**config.mk**
```make
export PLATFORM = asap7
export DESIGN_NAME = mem_arbiter
export DESIGN_NICKNAME = d
export VERILOG_FILES = /design/src/rtl/mem_arbiter.sv
export SDC_FILE = /design/constraint.sdc
export NUM_CORES = 1
export LEC_CHECK = 0
export BUFFER_PORTS_ARGS = -buffer_cell BUFx3_ASAP7_75t_R
export CAP_MARGIN = 20
export CORE_AREA = 1.2 1.2 8 9.5
export CORNER = BC
export DETAILED_ROUTE_END_ITERATION = 10
export DIE_AREA = 0 0 9.2 10.7
export GPL_TIMING_DRIVEN = 0
export PLACE_DENSITY = 0.8
export SLEW_MARGIN = 5
export SYNTH_ARGS = -nofsm -noshare
export SYNTH_HDL_FRONTEND = slang
export SYNTH_SLANG_ARGS = --single-unit
```
**constraint.sdc**
```tcl
# times in ps, capacitances in fF
create_clock -name clk -period 230 [get_ports clk]
set_input_delay 69 -clock clk [delete_from_list [all_inputs] [get_ports clk]]
set_output_delay 69 -clock clk [all_outputs]
set_load 2 [all_outputs]
```
**src/rtl/mem_arbiter.sv**
```systemverilog
`default_nettype none
// ============================================================================
// mem_arbiter : two-port round-robin arbiter and access sequencer that
//               serialises A/B requests onto the 8x8 memory system port.
// Revision    : 1.0
// ============================================================================
module mem_arbiter #(
    parameter int unsigned ACCESS_CYCLES = 2
) (
    input  logic       clk,
    input  logic       rst_n,
    input  logic       req_a,
    input  logic       req_b,
    input  logic       we_a,
    input  logic       we_b,
    input  logic [2:0] addr_a,
    input  logic [2:0] addr_b,
    input  logic [7:0] wdata_a,
    input  logic [7:0] wdata_b,
    output logic       ack_a,
    output logic       ack_b,
    output logic [7:0] rdata_a,
    output logic [7:0] rdata_b,
    output logic       gnt_a,
    output logic       gnt_b,
    output logic       busy,
    output logic       mem_select,
    output logic       mem_op,
    output logic [2:0] mem_address,
    output logic [7:0] mem_data_in,
    input  logic [7:0] mem_data_out
);

    localparam logic [1:0] C_ST_IDLE  = 2'd0;
    localparam logic [1:0] C_ST_ISSUE = 2'd1;
    localparam logic [1:0] C_ST_WAIT  = 2'd2;
    localparam logic [1:0] C_ST_DONE  = 2'd3;

    localparam logic       C_PORT_A   = 1'b0;
    localparam logic       C_PORT_B   = 1'b1;
    localparam logic [3:0] C_CNT_LOAD = 4'(ACCESS_CYCLES - 1);

    logic [1:0] state_q, state_d;
    logic       last_q, last_d;
    logic       win_q, win_d;
    logic       cmd_we_q, cmd_we_d;
    logic [2:0] cmd_addr_q, cmd_addr_d;
    logic [7:0] cmd_wdata_q, cmd_wdata_d;
    logic [3:0] cnt_q, cnt_d;
    logic [7:0] rdata_a_q, rdata_a_d;
    logic [7:0] rdata_b_q, rdata_b_d;

    logic       w_any_req;
    logic       w_pick_b;

    // B wins only when A is idle or A was the most recent port served.
    assign w_any_req = req_a | req_b;
    assign w_pick_b  = req_b & (~req_a | (last_q == C_PORT_A));

    always_ff @(posedge clk or negedge rst_n) begin
        if (!rst_n) begin
            state_q <= C_ST_IDLE;
        end else begin
            state_q <= state_d;
        end
    end

    always_comb begin
        state_d = state_q;
        case (state_q)
            C_ST_IDLE:  if (w_any_req) state_d = C_ST_ISSUE;
            C_ST_ISSUE: state_d = C_ST_WAIT;
            C_ST_WAIT:  if (cnt_q == 4'd0) state_d = C_ST_DONE;
            C_ST_DONE:  state_d = C_ST_IDLE;
            default:    state_d = C_ST_IDLE;
        endcase
    end

    always_comb begin
        last_d      = last_q;
        win_d       = win_q;
        cmd_we_d    = cmd_we_q;
        cmd_addr_d  = cmd_addr_q;
        cmd_wdata_d = cmd_wdata_q;
        cnt_d       = cnt_q;
        rdata_a_d   = rdata_a_q;
        rdata_b_d   = rdata_b_q;
        case (state_q)
            C_ST_IDLE: begin
                if (w_any_req) begin
                    win_d       = w_pick_b;
                    last_d      = w_pick_b;
                    cmd_we_d    = w_pick_b ? we_b    : we_a;
                    cmd_addr_d  = w_pick_b ? addr_b  : addr_a;
                    cmd_wdata_d = w_pick_b ? wdata_b : wdata_a;
                end
            end
            C_ST_ISSUE: begin
                cnt_d = C_CNT_LOAD;
            end
            C_ST_WAIT: begin
                if (cnt_q == 4'd0) begin
                    // Read data is only valid on the final WAIT cycle.
                    if (!cmd_we_q) begin
                        if (win_q == C_PORT_B) begin
                            rdata_b_d = mem_data_out;
                        end else begin
                            rdata_a_d = mem_data_out;
                        end
                    end
                end else begin
                    cnt_d = cnt_q - 4'd1;
                end
            end
            default: begin
            end
        endcase
    end

    always_ff @(posedge clk or negedge rst_n) begin
        if (!rst_n) begin
            last_q      <= C_PORT_B;
            win_q       <= C_PORT_A;
            cmd_we_q    <= 1'b0;
            cmd_addr_q  <= 3'd0;
            cmd_wdata_q <= 8'd0;
            cnt_q       <= 4'd0;
            rdata_a_q   <= 8'd0;
            rdata_b_q   <= 8'd0;
        end else begin
            last_q      <= last_d;
            win_q       <= win_d;
            cmd_we_q    <= cmd_we_d;
            cmd_addr_q  <= cmd_addr_d;
            cmd_wdata_q <= cmd_wdata_d;
            cnt_q       <= cnt_d;
            rdata_a_q   <= rdata_a_d;
            rdata_b_q   <= rdata_b_d;
        end
    end

    always_comb begin
        busy       = (state_q != C_ST_IDLE);
        mem_select = (state_q == C_ST_ISSUE);
        gnt_a      = busy & (win_q == C_PORT_A);
        gnt_b      = busy & (win_q == C_PORT_B);
        ack_a      = (state_q == C_ST_DONE) & (win_q == C_PORT_A);
        ack_b      = (state_q == C_ST_DONE) & (win_q == C_PORT_B);
    end

    // The command register holds its value between accesses; select qualifies it.
    assign mem_op      = cmd_we_q;
    assign mem_address = cmd_addr_q;
    assign mem_data_in = cmd_wdata_q;
    assign rdata_a     = rdata_a_q;
    assign rdata_b     = rdata_b_q;

endmodule
`default_nettype wire

```
After elaboration in Yosys (flattened, before gate mapping)
Cells that the tools add are included.
{"block": "totals", "in_bits": 36, "word_cells": 44, "out_inout_bits": 34, "register_bits": 36}
{"block": "op_classes", "reduce_logical": 9, "n_eq_ne": 6, "mux": 8, "n_addsub": 1, "n_bitwise": 11}
{"operator": "two-way mux 8 bit", "n": 1}
{"operator": "case mux 2 bit (4 select lines)", "n": 1}
{"operator": "case mux 4 bit (2 select lines)", "n": 1}
{"operator": "AND reduction 4 bit", "n": 2}
{"operator": "!= test 2 bit (second input constant)", "n": 3}
{"operator": "AND reduction 2 bit", "n": 3}
{"operator": "bitwise AND 1 bit", "n": 5}
{"operator": "== test 2 bit (second input constant)", "n": 2}
{"operator": "logical NOT 4 bit", "n": 1}
{"operator": "two-way mux 2 bit", "n": 2}
{"operator": "two-way mux 4 bit", "n": 1}
{"operator": "inverter 1 bit", "n": 4}
{"operator": "nonzero test 2 bit", "n": 2}
{"operator": "subtractor 4 x 1 -> 4 bit (second input constant)", "n": 1}
{"operator": "two-way mux 3 bit", "n": 1}
{"operator": "== test 2 x 1 -> 1 bit (second input constant)", "n": 1}
{"operator": "logical NOT 2 bit", "n": 1}
{"operator": "OR 1 bit", "n": 2}
{"operator": "two-way mux 1 bit", "n": 1}

Depth between registers and ports, before layout
Gate-level depths: netlist of the first run.
{"block": "depth", "word_depth": 4, "depth_mapped": 7, "depth_no_buf": 4}

Least setup slack after synthesis of the first run
Ideal clock, no wire load.
{"block": "synth_timing", "kind": "register -> output", "from": "register state_q[0]", "to": "output port ack_a", "path_stages_with_launch": 4, "slack_ps": 44.4, "arrival_ps": 116.6, "t_required_ps": 161.0, "path_buffers": 1, "path_cell_list": "DFFASRHQNx1 BUFx2 INVx1 AND3x1"}
{"block": "synth_between", "elab_chain_len": 2}
{"item": "start: declaration", "line": "43", "rtl": "logic [1:0] state_q, state_d;"}
{"item": "start signal: assignment", "line": "64", "rtl": "state_q <= state_d;"}
{"item": "== test 2 bit", "line": "147", "rtl": "ack_a = (state_q == C_ST_DONE) & (win_q == C_PORT_A);"}
{"item": "bitwise AND 1 bit", "line": "147"}
{"item": "end: declaration", "line": "20", "rtl": "output logic ack_a,"}
No other way between the ends.

Worst setup path after layout of the first run
Same ends and word-level chain as after synthesis.

==> results of run 1 <==
-- final cells by class --
cell class	instances	share of cell area, %
Clock inverter	2	0.424
Tie cell	36	4.16
Clock buffer	6	1.58
Sequential cell	36	36.1
Buffer	10	2.50
Tap cell	60	4.62
Multi-Input combinational cell	102	29.2
Inverter	39	4.59
Timing Repair Buffer	73	16.9
-- layer usage --
layer,wire length [um],up-vias
M1,-,802
M2,187,1067
M3,253,125
M4,66,36
M5,32,0
M6,0,0
M7,0,-
-- Yosys cell counts, types with 3 or more instances --
| library cell | n |
|---|---|
| INVx1 | 39 |
| DFFASRHQNx1 | 36 |
| NAND2x1 | 23 |
| AOI21x1 | 12 |
| AOI22x1 | 12 |
| AO21x1 | 10 |
| OA21x2 | 9 |
| NOR2x1 | 8 |
| BUFx2 | 5 |
| AND2x2 | 4 |
| BUFx3 | 4 |
| AO32x1 | 3 |
-- state kept, by name, summed over array words and instances (netlist names) --
| signal | count |
|---|---|
| cnt_q | 4 |
| last_q | 1 |
| mem_address | 3 |
| mem_data_in | 8 |
| mem_op | 1 |
| rdata_a | 8 |
| rdata_b | 8 |
| state_q | 2 |
| win_q | 1 |
-- worst register-to-register path, stage by stage (launching register included) --
cell and delay, ps:
DFFASRHQNx1 51, BUFx3 22, BUFx3 16, OR5x1 31, BUFx3 20, BUFx3 23
NAND2x1 12, OA21x2 17
-- timing repair --
| item | CTS | global route |
|---|---|---|
| endpoints found under the setup margin | 5 | 5 |
| pin swaps | 0 | 0 |
| gates resized for setup | 2 | 3 |
| setup buffers | 4 | 0 |
| hold buffers | 0 | 0 |
-- per-stage QoR --
step	cell area (um2)	cells	hold slack [ps]	utilization, %	total power, mW
finish	37.8	364	36.1	69.2	1.36
global route	37.8	364	36.8	69.2	1.41
CTS	37.8	365	37.6	69.2	1.37
detailed placement	36.7	353	38.6	67.1	1.20
global placement	36.7	353	38.4	67.1	1.19
floorplan	28.9	224	37.2	-	0.959
-- cells by family after synthesis --
| group | Yosys count |
|---|---|
| buf+inv | 50 |
| simple gates | 49 |
| compound gates | 51 |
| xor+xnor | 1 |
| flops | 36 |
| other cells | 1 |
| fa+ha+maj | 1 |
-- power breakdown --
group          internal (mW)  switching [mW]
Sequential             0.389          0.0850
Clock                 0.0641          0.0848
Combinational          0.380           0.356
-- final timing paths --
kind	endpoint	slack [ps]	depth (start not counted)
worst min-delay path	state_q[1]	36	1
min in group clk	mem_address[2]	38	1
max in group asynchronous	last_q	157	1
worst max register to register	rdata_a[4]	26	7
worst min register to register	mem_address[2]	38	1
worst max-delay path	ack_a	7	4
==> flow_metrics.py, run 1 <==
metrics = {
    "logic_synthesis": {
        "yosysTopAreaCellShare_pct": 49.8,
        "synthArstFlopShare_pct": 100,
        "avgSynthCellArea_um2": 0.145,
        "ys_ff_latch": 36,
        "yosysSeqAreaShare_pct": 49.8,
        "netlist_instances": 189,
        "netlist_top_cells_area": "DFFASRHQNx1, NAND2x1, AOI22x1, INVx1, AOI21x1",
        "synth_cell_types": 31,
        "synth_comb_area_leader": "compound AO/OA/AOI/OAI gates",
        "synthXorXnorAreaFrac_pct": 0.586,
        "synth_area_um2": 27.4,
        "synth_ff_type": "DFFASRHQNx1",
        "synth_simple_gate_area_share_pct": 17.7,
        "synth-adder-area-share_pct": 0.479,
        "synth_top_area_cell": "DFFASRHQNx1",
        "yosysWarnings": 1,
        "synth_compound_area_share_pct": 21.4,
    },
    "clock_tree": {
        "clock_sink_count": 36,
        "path_clk_slew_ps": 26,
        "clk_latency_ps": 39,
        "clockBufferDepth": 2,
        "tritoncts": "done",
        "cts_max_level": 2,
        "cts_buffers": 5,
        "root_buffer": "BUFx2",
    },
    "power_and_ir_drop": {
        "power_leakage_nw": 18.7,
        "ir_worst_vdd_uv": 6130,
        "power.density_mw_per_mm2": 35900,
    },
    "layout": {
        "seq_area_um2": 13.6,
        "layout_common_cells": "BUFx3, INVx1, DFFASRHQNx1, TIEHIx1, NAND2x1",
        "nNetsFinal": 339,
        "final_layout_size_suffix_gt1_share_pct": 38.2,
        "diodes": 0,
        "area_growth_pct": 38.2,
        "final_common_cell": "BUFx3",
        "multiInputGateArea_um2": 11.0,
        "nFillCells": 318,
    },
    "global_routing": {
        "use_m4_pct": 4.07,
        "grt.total_usage_pct": 7.19,
        "first_global_vias": 2082,
        "grt_use_m2_pct": 13.2,
        "grtUsagem3_pct": 14.4,
        "busiest_layer": "M3",
        "globalRoute.totalOverflow": 0,
        "grt_pass1_wl_um": 913,
        "grt_max_degree": 37,
    },
    "sta": {
        "worst_pin_slew_ps": 85.7,
        "setup_slack_ps": 7.07,
        "fmax_mhz": 4490,
        "fin_crit_sh_pct": 96.9,
        "setup-violations-final": 0,
        "finalHoldViolations": 0,
        "finalSetupTns_ps": 0,
        "fin_crit_ps": 223,
        "rsz0062_at_grt": "false",
        "relSlewSlack_pct": 73.2,
        "slew_violations": 0,
        "skew_ps": 3.44,
    },
    "floorplan": {
        "rows": 30,
        "die_y_um": 10.7,
        "core_area_um2": 54.7,
        "die_w_um": 9.20,
        "start_util_pct": 50.1,
        "num_io_pins": 70,
        "dieArea_um2": 98.4,
    },
    "run_status": {
        "status": "finished clean",
    },
    "placed_design": {
        "finalWeightedCongestion": 0.504,
        "pre_cts_ws_ps": 26.9,
        "io_buffers": 69,
        "detailedPlacementHpwl_um": 416,
    },
    "detailed_routing": {
        "drc_errors": 0,
        "wl_per_cell_um": 1.48,
        "final_antenna_net_count": 0,
        "num_vias": 2030,
        "vias_per_cell": 5.58,
        "drt_pass1_iterations": 3,
        "drt-total-wl_um": 539,
        "drt_iter0_markers": 42,
    },
    "worst_setup_path": {
        "crit_type": "reg -> out",
        "path_common_cell": "BUFx3",
        "start_kind": "flip-flop",
        "critPathArrivalTime_ps": 154,
        "r2r-start": "state_q[1]",
        "worst_ep_required_time_ps": 161,
        "timing.critical_path.buf_inv": 3,
        "cp_max_fo": 10,
        "slowest_stage": "DFFASRHQNx1",
        "cpPeakStageDelay_ps": 47,
        "crit_family": "buffers and inverters",
        "end_kind": "primary output",
        "startpoint": "state_q[0]",
        "path_cells": "BUFx3, INVx2, AND3x1, BUFx3",
    },
    "hold_path": {
        "hp-class": "in -> async",
    },
    "run": {
        "drv_cap": 0,
    },
}
Power figures use the tool's default switching activity.
==> run 2: changes to the inputs <==
--- a/config.mk
+++ b/config.mk
@@ -5,12 +5,13 @@
 export SDC_FILE = /design/constraint.sdc
 export NUM_CORES = 1
 export LEC_CHECK = 0
+export ABC_AREA = 1
 export BUFFER_PORTS_ARGS = -buffer_cell BUFx3_ASAP7_75t_R
 export CAP_MARGIN = 20
-export CORE_AREA = 1.2 1.2 8 9.5
+export CORE_AREA = 1.2 1.2 8.7 9.7
 export CORNER = BC
 export DETAILED_ROUTE_END_ITERATION = 10
-export DIE_AREA = 0 0 9.2 10.7
+export DIE_AREA = 0 0 9.9 10.9
 export GPL_TIMING_DRIVEN = 0
 export PLACE_DENSITY = 0.8
 export SLEW_MARGIN = 5
==> run 2 against run 1 <==
  * First-iteration DRC count fell by 57%
  * Sequential share of layout area decreased by 3.6 points
  * Setup slack improved by 2.1 ps
==> flow_metrics.py, run 2 <==
metrics = {
    "logic_synthesis": {
        "synth_ff_type": "DFFASRHQNx1",
        "synth_cell_types": 24,
        "yosysSeqAreaShare_pct": 42.9,
        "yosysTopAreaCellShare_pct": 42.9,
        "ys_ff_latch": 36,
        "synth_most_common_cell": "OAI21x1",
        "synthTopCellsByCount": "OAI21x1, DFFASRHQNx1, INVx1, NAND2x1, NAND3x1",
        "avgSynthCellArea_um2": 0.149,
        "netlist_instances": 214,
        "yosysWarnings": 1,
        "synth_top_area_cell": "DFFASRHQNx1",
        "netlist_top_cells_area": "DFFASRHQNx1, OAI21x1, NAND3x1, NAND2x1, NAND2x2",
        "synth_area_um2": 31.8,
        "synthArstFlopShare_pct": 100,
    },
    "clock_tree": {
        "clk_latency_ps": 37,
        "cts_buffers": 5,
        "tritoncts": "done",
        "path_clk_slew_ps": 25,
        "clockBufferDepth": 2,
        "root_buffer": "BUFx2",
        "cts_resized": 0,
        "clock_sink_count": 36,
        "cts_setup_buffers": 2,
        "cts_hold_buf": 0,
        "cts_max_level": 2,
    },
    "floorplan": {
        "start_util_pct": 52.7,
        "die_y_um": 10.9,
        "core_area_um2": 60.4,
        "dieArea_um2": 108,
        "die_w_um": 9.90,
        "rows": 30,
        "num_io_pins": 70,
    },
    "placed_design": {
        "placedCellCount": 378,
        "io_buffers": 69,
        "finalWeightedCongestion": 0.552,
        "detailedPlacementHpwl_um": 451,
    },
    "detailed_routing": {
        "drc_errors": 0,
        "vias_per_cell": 5.38,
        "drt_pass1_iterations": 4,
        "wl_per_cell_um": 1.47,
        "drt-total-wl_um": 567,
        "num_vias": 2082,
        "drt_iter0_markers": 18,
        "final_antenna_net_count": 0,
    },
    "power_and_ir_drop": {
        "power.total_mw": 1.58,
        "ir_worst_vdd_uv": 7500,
        "pwr-share-seq_pct": 29.4,
        "power_leakage_nw": 21.1,
        "power.density_mw_per_mm2": 37600,
        "power_frac_comb_pct": 61.7,
        "clkPwrFrac_pct": 8.9,
        "p_switching_mw": 0.712,
        "cellInternalPower_mw": 0.866,
        "swShare_pct": 45.1,
    },
    "worst_setup_path": {
        "critPathArrivalTime_ps": 152,
        "cp_max_fo": 3,
        "cpPeakStageDelay_ps": 58,
        "slowest_stage": "DFFASRHQNx1",
        "start_kind": "flip-flop",
        "path_cells": "NAND2x1, INVx1, BUFx3",
        "crit_type": "reg -> out",
        "worst_ep_required_time_ps": 161,
        "end_kind": "primary output",
    },
    "run": {
        "drv_cap": 0,
    },
    "layout": {
        "area_growth_pct": 31.9,
        "nNetsFinal": 363,
        "nFillCells": 352,
        "diodes": 0,
        "final_cells": 387,
        "final_layout_size_suffix_gt1_share_pct": 37.6,
        "layout_common_cells": "BUFx3, OAI21x1, DFFASRHQNx1, TIEHIx1",
        "fin_util_pct": 69.6,
        "final_common_cell": "BUFx3",
    },
    "sta": {
        "fin_crit_ps": 221,
        "finalSetupTns_ps": 0,
        "relSlewSlack_pct": 71.5,
        "rsz0062_at_grt": "false",
        "fmax_mhz": 4530,
        "slew_violations": 0,
        "skew_ps": 3.07,
        "finalHoldViolations": 0,
        "setup-violations-final": 0,
        "worst_pin_slew_ps": 91.2,
        "fin_crit_sh_pct": 96.0,
    },
    "global_routing": {
        "grt_pass1_wl_um": 960,
        "first_global_vias": 2094,
        "grt.total_usage_pct": 6.95,
        "grt_max_degree": 37,
        "globalRoute.totalOverflow": 0,
    },
    "hold_path": {
        "hp-class": "in -> async",
    },
    "run_status": {
        "status": "finished clean",
    },
}
[run 2: cell count changes after synthesis, sizes merged, moves of 2 or more]
cell   delta
BUF       -3
AND5      -3
OA211     -2
NAND3    +15
NOR2      +7
AOI21    -11
AO32      -3
AOI22    -12
OAI21    +44
AND4      -2
OA21      -7
NAND2    +16
AO21     -12
[run 2: cell families (layout without fill, tap and decap cells)]
kind of cell / after synthesis / count (layout) / share of synthesized area [%]
AO/OA/AOI/OAI: 49 / 49 / 18.0
XOR/XNOR: 2 / 2 / 1.01
buffers and inverters: 48 / 126 / 9.44
flip-flops: 36 / 36 / 42.9
other: 1 / 36 / 0.137
AND/OR/NAND/NOR: 78 / 78 / 28.5
[run 2: path summary, 6_finish.rpt]
check                      cells past startpoint  slack (ps)       start        endpoint
max                                            3           9  state_q[1]      mem_select
min                                            1          35       rst_n  mem_address[1]
max reg2reg                                    6          39    cnt_q[0]      rdata_b[7]
min reg2reg                                    1          39      last_q          last_q
max in group asynchronous                      1         148       rst_n          last_q
min in group clk                               1          39      last_q          last_q
[run 2: layer usage]
layer / global-route usage [%] / up-vias / wire length (um)
M7: 0 / - / 0
M6: 0 / 0 / 0
M5: 3.03 / 0 / 33
M4: 4.38 / 40 / 72
M3: 13.7 / 123 / 276
M2: 13.1 / 1069 / 184
M1: - / 850 / -
[run 2: stage by stage]
stage	hold slack [ps]	worst slack (ps)	instance area, um2
after floorplan	36.5	49.7	33.4
after global placement	38.2	28.7	41.1
after detailed placement	37.9	27.8	41.1
after CTS	38.2	7.03	42.0
after global routing	36.6	1.81	42.0
final	35.0	9.15	42.0
[run 2: power groups by stage]
stage               Sequential, mW  Combinational (mW)  Clock [mW]
global placement             0.475               0.965           0
detailed placement           0.477               0.970           0
floorplan                    0.471               0.722           0
global route                 0.470                1.03       0.149
CTS                          0.465               0.986       0.142
finish                       0.464               0.974       0.141
[run 2: final cells by class]
type                            instances  area, um2  share of cell area [%]
Multi-Input combinational cell        129       15.1                    36.0
Sequential cell                        36       13.6                    32.5
Timing Repair Buffer                   71       6.21                    14.8
Inverter                               40       2.00                    4.76
Tap cell                               60       1.75                    4.17
Tie cell                               36       1.57                    3.75
Buffer                                  8       1.01                    2.40
Clock buffer                            7      0.671                    1.60
[run 2: critical path, delay by kind of cell (launching register included)]
kind	cells	cell delay [ps]
AND/OR/NAND/NOR	1	26
flip-flops	1	58
buffers and inverters	2	30
==> run 3: changes to the inputs <==
--- a/config.mk
+++ b/config.mk
@@ -8,12 +8,14 @@
 export ABC_AREA = 1
 export BUFFER_PORTS_ARGS = -buffer_cell BUFx3_ASAP7_75t_R
 export CAP_MARGIN = 20
-export CORE_AREA = 1.2 1.2 8.7 9.7
+export CELL_PAD_IN_SITES_DETAIL_PLACEMENT = 0
+export CELL_PAD_IN_SITES_GLOBAL_PLACEMENT = 2
+export CORE_AREA = 1.2 1.2 10.4 11.6
 export CORNER = BC
 export DETAILED_ROUTE_END_ITERATION = 10
-export DIE_AREA = 0 0 9.9 10.9
+export DIE_AREA = 0 0 11.6 12.8
 export GPL_TIMING_DRIVEN = 0
-export PLACE_DENSITY = 0.8
+export PLACE_DENSITY_LB_ADDON = 0.1
 export SLEW_MARGIN = 5
 export SYNTH_ARGS = -nofsm -noshare
 export SYNTH_HDL_FRONTEND = slang
==> run 3 against run 2 <==
  * Sequential power is 0.9% lower
  * Worst hold slack gained 0.79 ps
  * Register-to-register slack got worse by 2 ps
  * Clock power barely moved
  * Clock skew rose by 0.47 ps
  * First-iteration DRC count is 72% higher
  * Design area up 1.4%
  * Sequential share of layout area down 0.46 points
  * Final cell count up 4.4%
  * Combinational power is 2% higher
  * Setup slack gained 2.8 ps
  * Critical endpoint is now ack_a
  * Largest power group unchanged
==> flow_metrics.py, run 3 (synthesis gave the netlist of run 2 again) <==
metrics = {
    "run_status": {
        "status": "finished clean",
    },
    "clock_tree": {
        "clockBufferDepth": 2,
        "cts_resized": 0,
        "path_clk_slew_ps": 24,
        "cts_max_level": 2,
        "cts_hold_buf": 0,
        "clk_latency_ps": 39,
        "tritoncts": "done",
        "cts_buffers": 5,
        "clock_sink_count": 36,
        "root_buffer": "BUFx2",
    },
    "floorplan": {
        "dieArea_um2": 148,
        "num_io_pins": 70,
        "rows": 37,
        "die_w_um": 11.6,
        "core_area_um2": 91.2,
        "start_util_pct": 34.9,
        "die_y_um": 12.8,
    },
    "layout": {
        "final_layout_size_suffix_gt1_share_pct": 38.2,
        "seq_area_um2": 13.6,
        "fin_util_pct": 46.7,
        "diodes": 0,
        "final_cells": 404,
        "nFillCells": 519,
        "layout_common_cells": "BUFx3, OAI21x1, DFFASRHQNx1, TIEHIx1",
        "nNetsFinal": 365,
        "multiInputGateArea_um2": 15.1,
        "final_common_cell": "BUFx3",
        "area_growth_pct": 33.8,
    },
    "sta": {
        "setup-violations-final": 0,
        "fin_crit_ps": 218,
        "rsz0062_at_grt": "false",
        "finalSetupTns_ps": 0,
        "fin_crit_sh_pct": 94.8,
        "whs_ps": 35.8,
        "finalHoldViolations": 0,
        "relSlewSlack_pct": 72.7,
        "skew_ps": 3.55,
        "fmax_mhz": 4590,
        "slew_violations": 0,
        "worst_pin_slew_ps": 87.5,
    },
    "worst_setup_path": {
        "rr_worst_depth": 6,
        "slowest_stage": "DFFASRHQNx1",
        "reg2reg_setup_slack_ps": 37,
        "cp_max_fo": 3,
        "path_common_cell": "BUFx3",
        "path_cells": "BUFx3, INVx2, AND3x1, BUFx3",
        "crit_type": "reg -> out",
        "r2r-start": "cnt_q[0]",
        "start_kind": "flip-flop",
        "cpPeakStageDelay_ps": 50,
        "worst_ep_required_time_ps": 161,
        "critPathArrivalTime_ps": 149,
        "end_kind": "primary output",
        "r2r_end": "rdata_a[7]",
    },
    "power_and_ir_drop": {
        "ir_worst_vdd_uv": 6270,
        "power_frac_comb_pct": 62.3,
        "p_switching_mw": 0.719,
        "power.total_mw": 1.59,
        "pwr-share-seq_pct": 29.0,
        "power_leakage_nw": 21.2,
        "power.density_mw_per_mm2": 37300,
        "clkPwrFrac_pct": 8.7,
        "swShare_pct": 45.3,
        "cellInternalPower_mw": 0.870,
    },
    "detailed_routing": {
        "drc_errors": 0,
        "final_antenna_net_count": 0,
        "vias_per_cell": 5.19,
        "num_vias": 2098,
        "wl_per_cell_um": 1.57,
        "drt_pass1_iterations": 3,
        "drt-total-wl_um": 636,
        "drt_iter0_markers": 31,
    },
    "global_routing": {
        "grt.total_usage_pct": 5.69,
        "grt_pass1_wl_um": 1060,
        "first_global_vias": 2244,
        "grt_max_degree": 37,
        "globalRoute.totalOverflow": 0,
    },
    "placed_design": {
        "finalWeightedCongestion": 0.550,
        "placedCellCount": 392,
        "io_buffers": 69,
        "detailedPlacementHpwl_um": 501,
    },
    "hold_path": {
        "hp-class": "in -> async",
    },
    "run": {
        "drv_cap": 0,
    },
}
run 3: cell count changes in the layout (fill, tap and decap cells not counted), sizes merged:
cell,delta
BUF,+3
run 3: worst max path at each step:
stage,slack (ps),to,start
floorplan,50,mem_data_in[1],req_a
global placement,26,mem_data_in[3],req_a
detailed placement,28,mem_op,req_a
CTS,5,mem_select,state_q[1]
global route,4,ack_b,win_q
finish,12,ack_a,state_q[1]
run 3: power by group through the flow:
stage,sequential (mW),clock (mW),combinational [mW]
finish,0.460,0.139,0.991
global route,0.467,0.150,1.05
CTS,0.464,0.143,0.995
detailed placement,0.476,0,0.980
global placement,0.476,0,0.975
floorplan,0.471,0,0.722
run 3: layout make-up:
class,count,area share [%]
multi-input combinational,129,35.5
sequential,36,32.0
timing repair buffer,73,15.0
tap,74,5.07
inverter,40,4.69
tie,36,3.70
buffer,8,2.36
clock buffer,8,1.61
run 3: metal layers:
layer	up-vias	wire length [um]	track usage, %
M2	1109	230	11.3
M7	-	0	0
M5	0	23	1.92
M6	0	0	0
M4	32	69	3.45
M1	855	-	-
M3	102	313	11.3
run 3: worst max-delay path: cells and delay by family (launching register included):
kind / cells / cell delay, ps
buffers and inverters: 3 / 41
and+or+nand+nor: 1 / 19
DFF: 1 / 50
run 3: through the flow:
step | setup WS (ps) | instance area (um2)
2_1_floorplan | 49.7 | 33.4
3_3_place_gp | 26.0 | 41.6
3_5_place_dp | 27.6 | 41.6
4_1_cts | 4.83 | 42.4
5_1_grt | 3.64 | 42.6
6_report | 12.0 | 42.6
run 3: timing repair:
action / in CTS / in global routing
gates cloned: 0 / 0
pin swaps: 0 / 0
setup buffers: 2 / 2
endpoints found under the hold margin: 0 / 0
endpoints found under the setup margin: 1 / 1
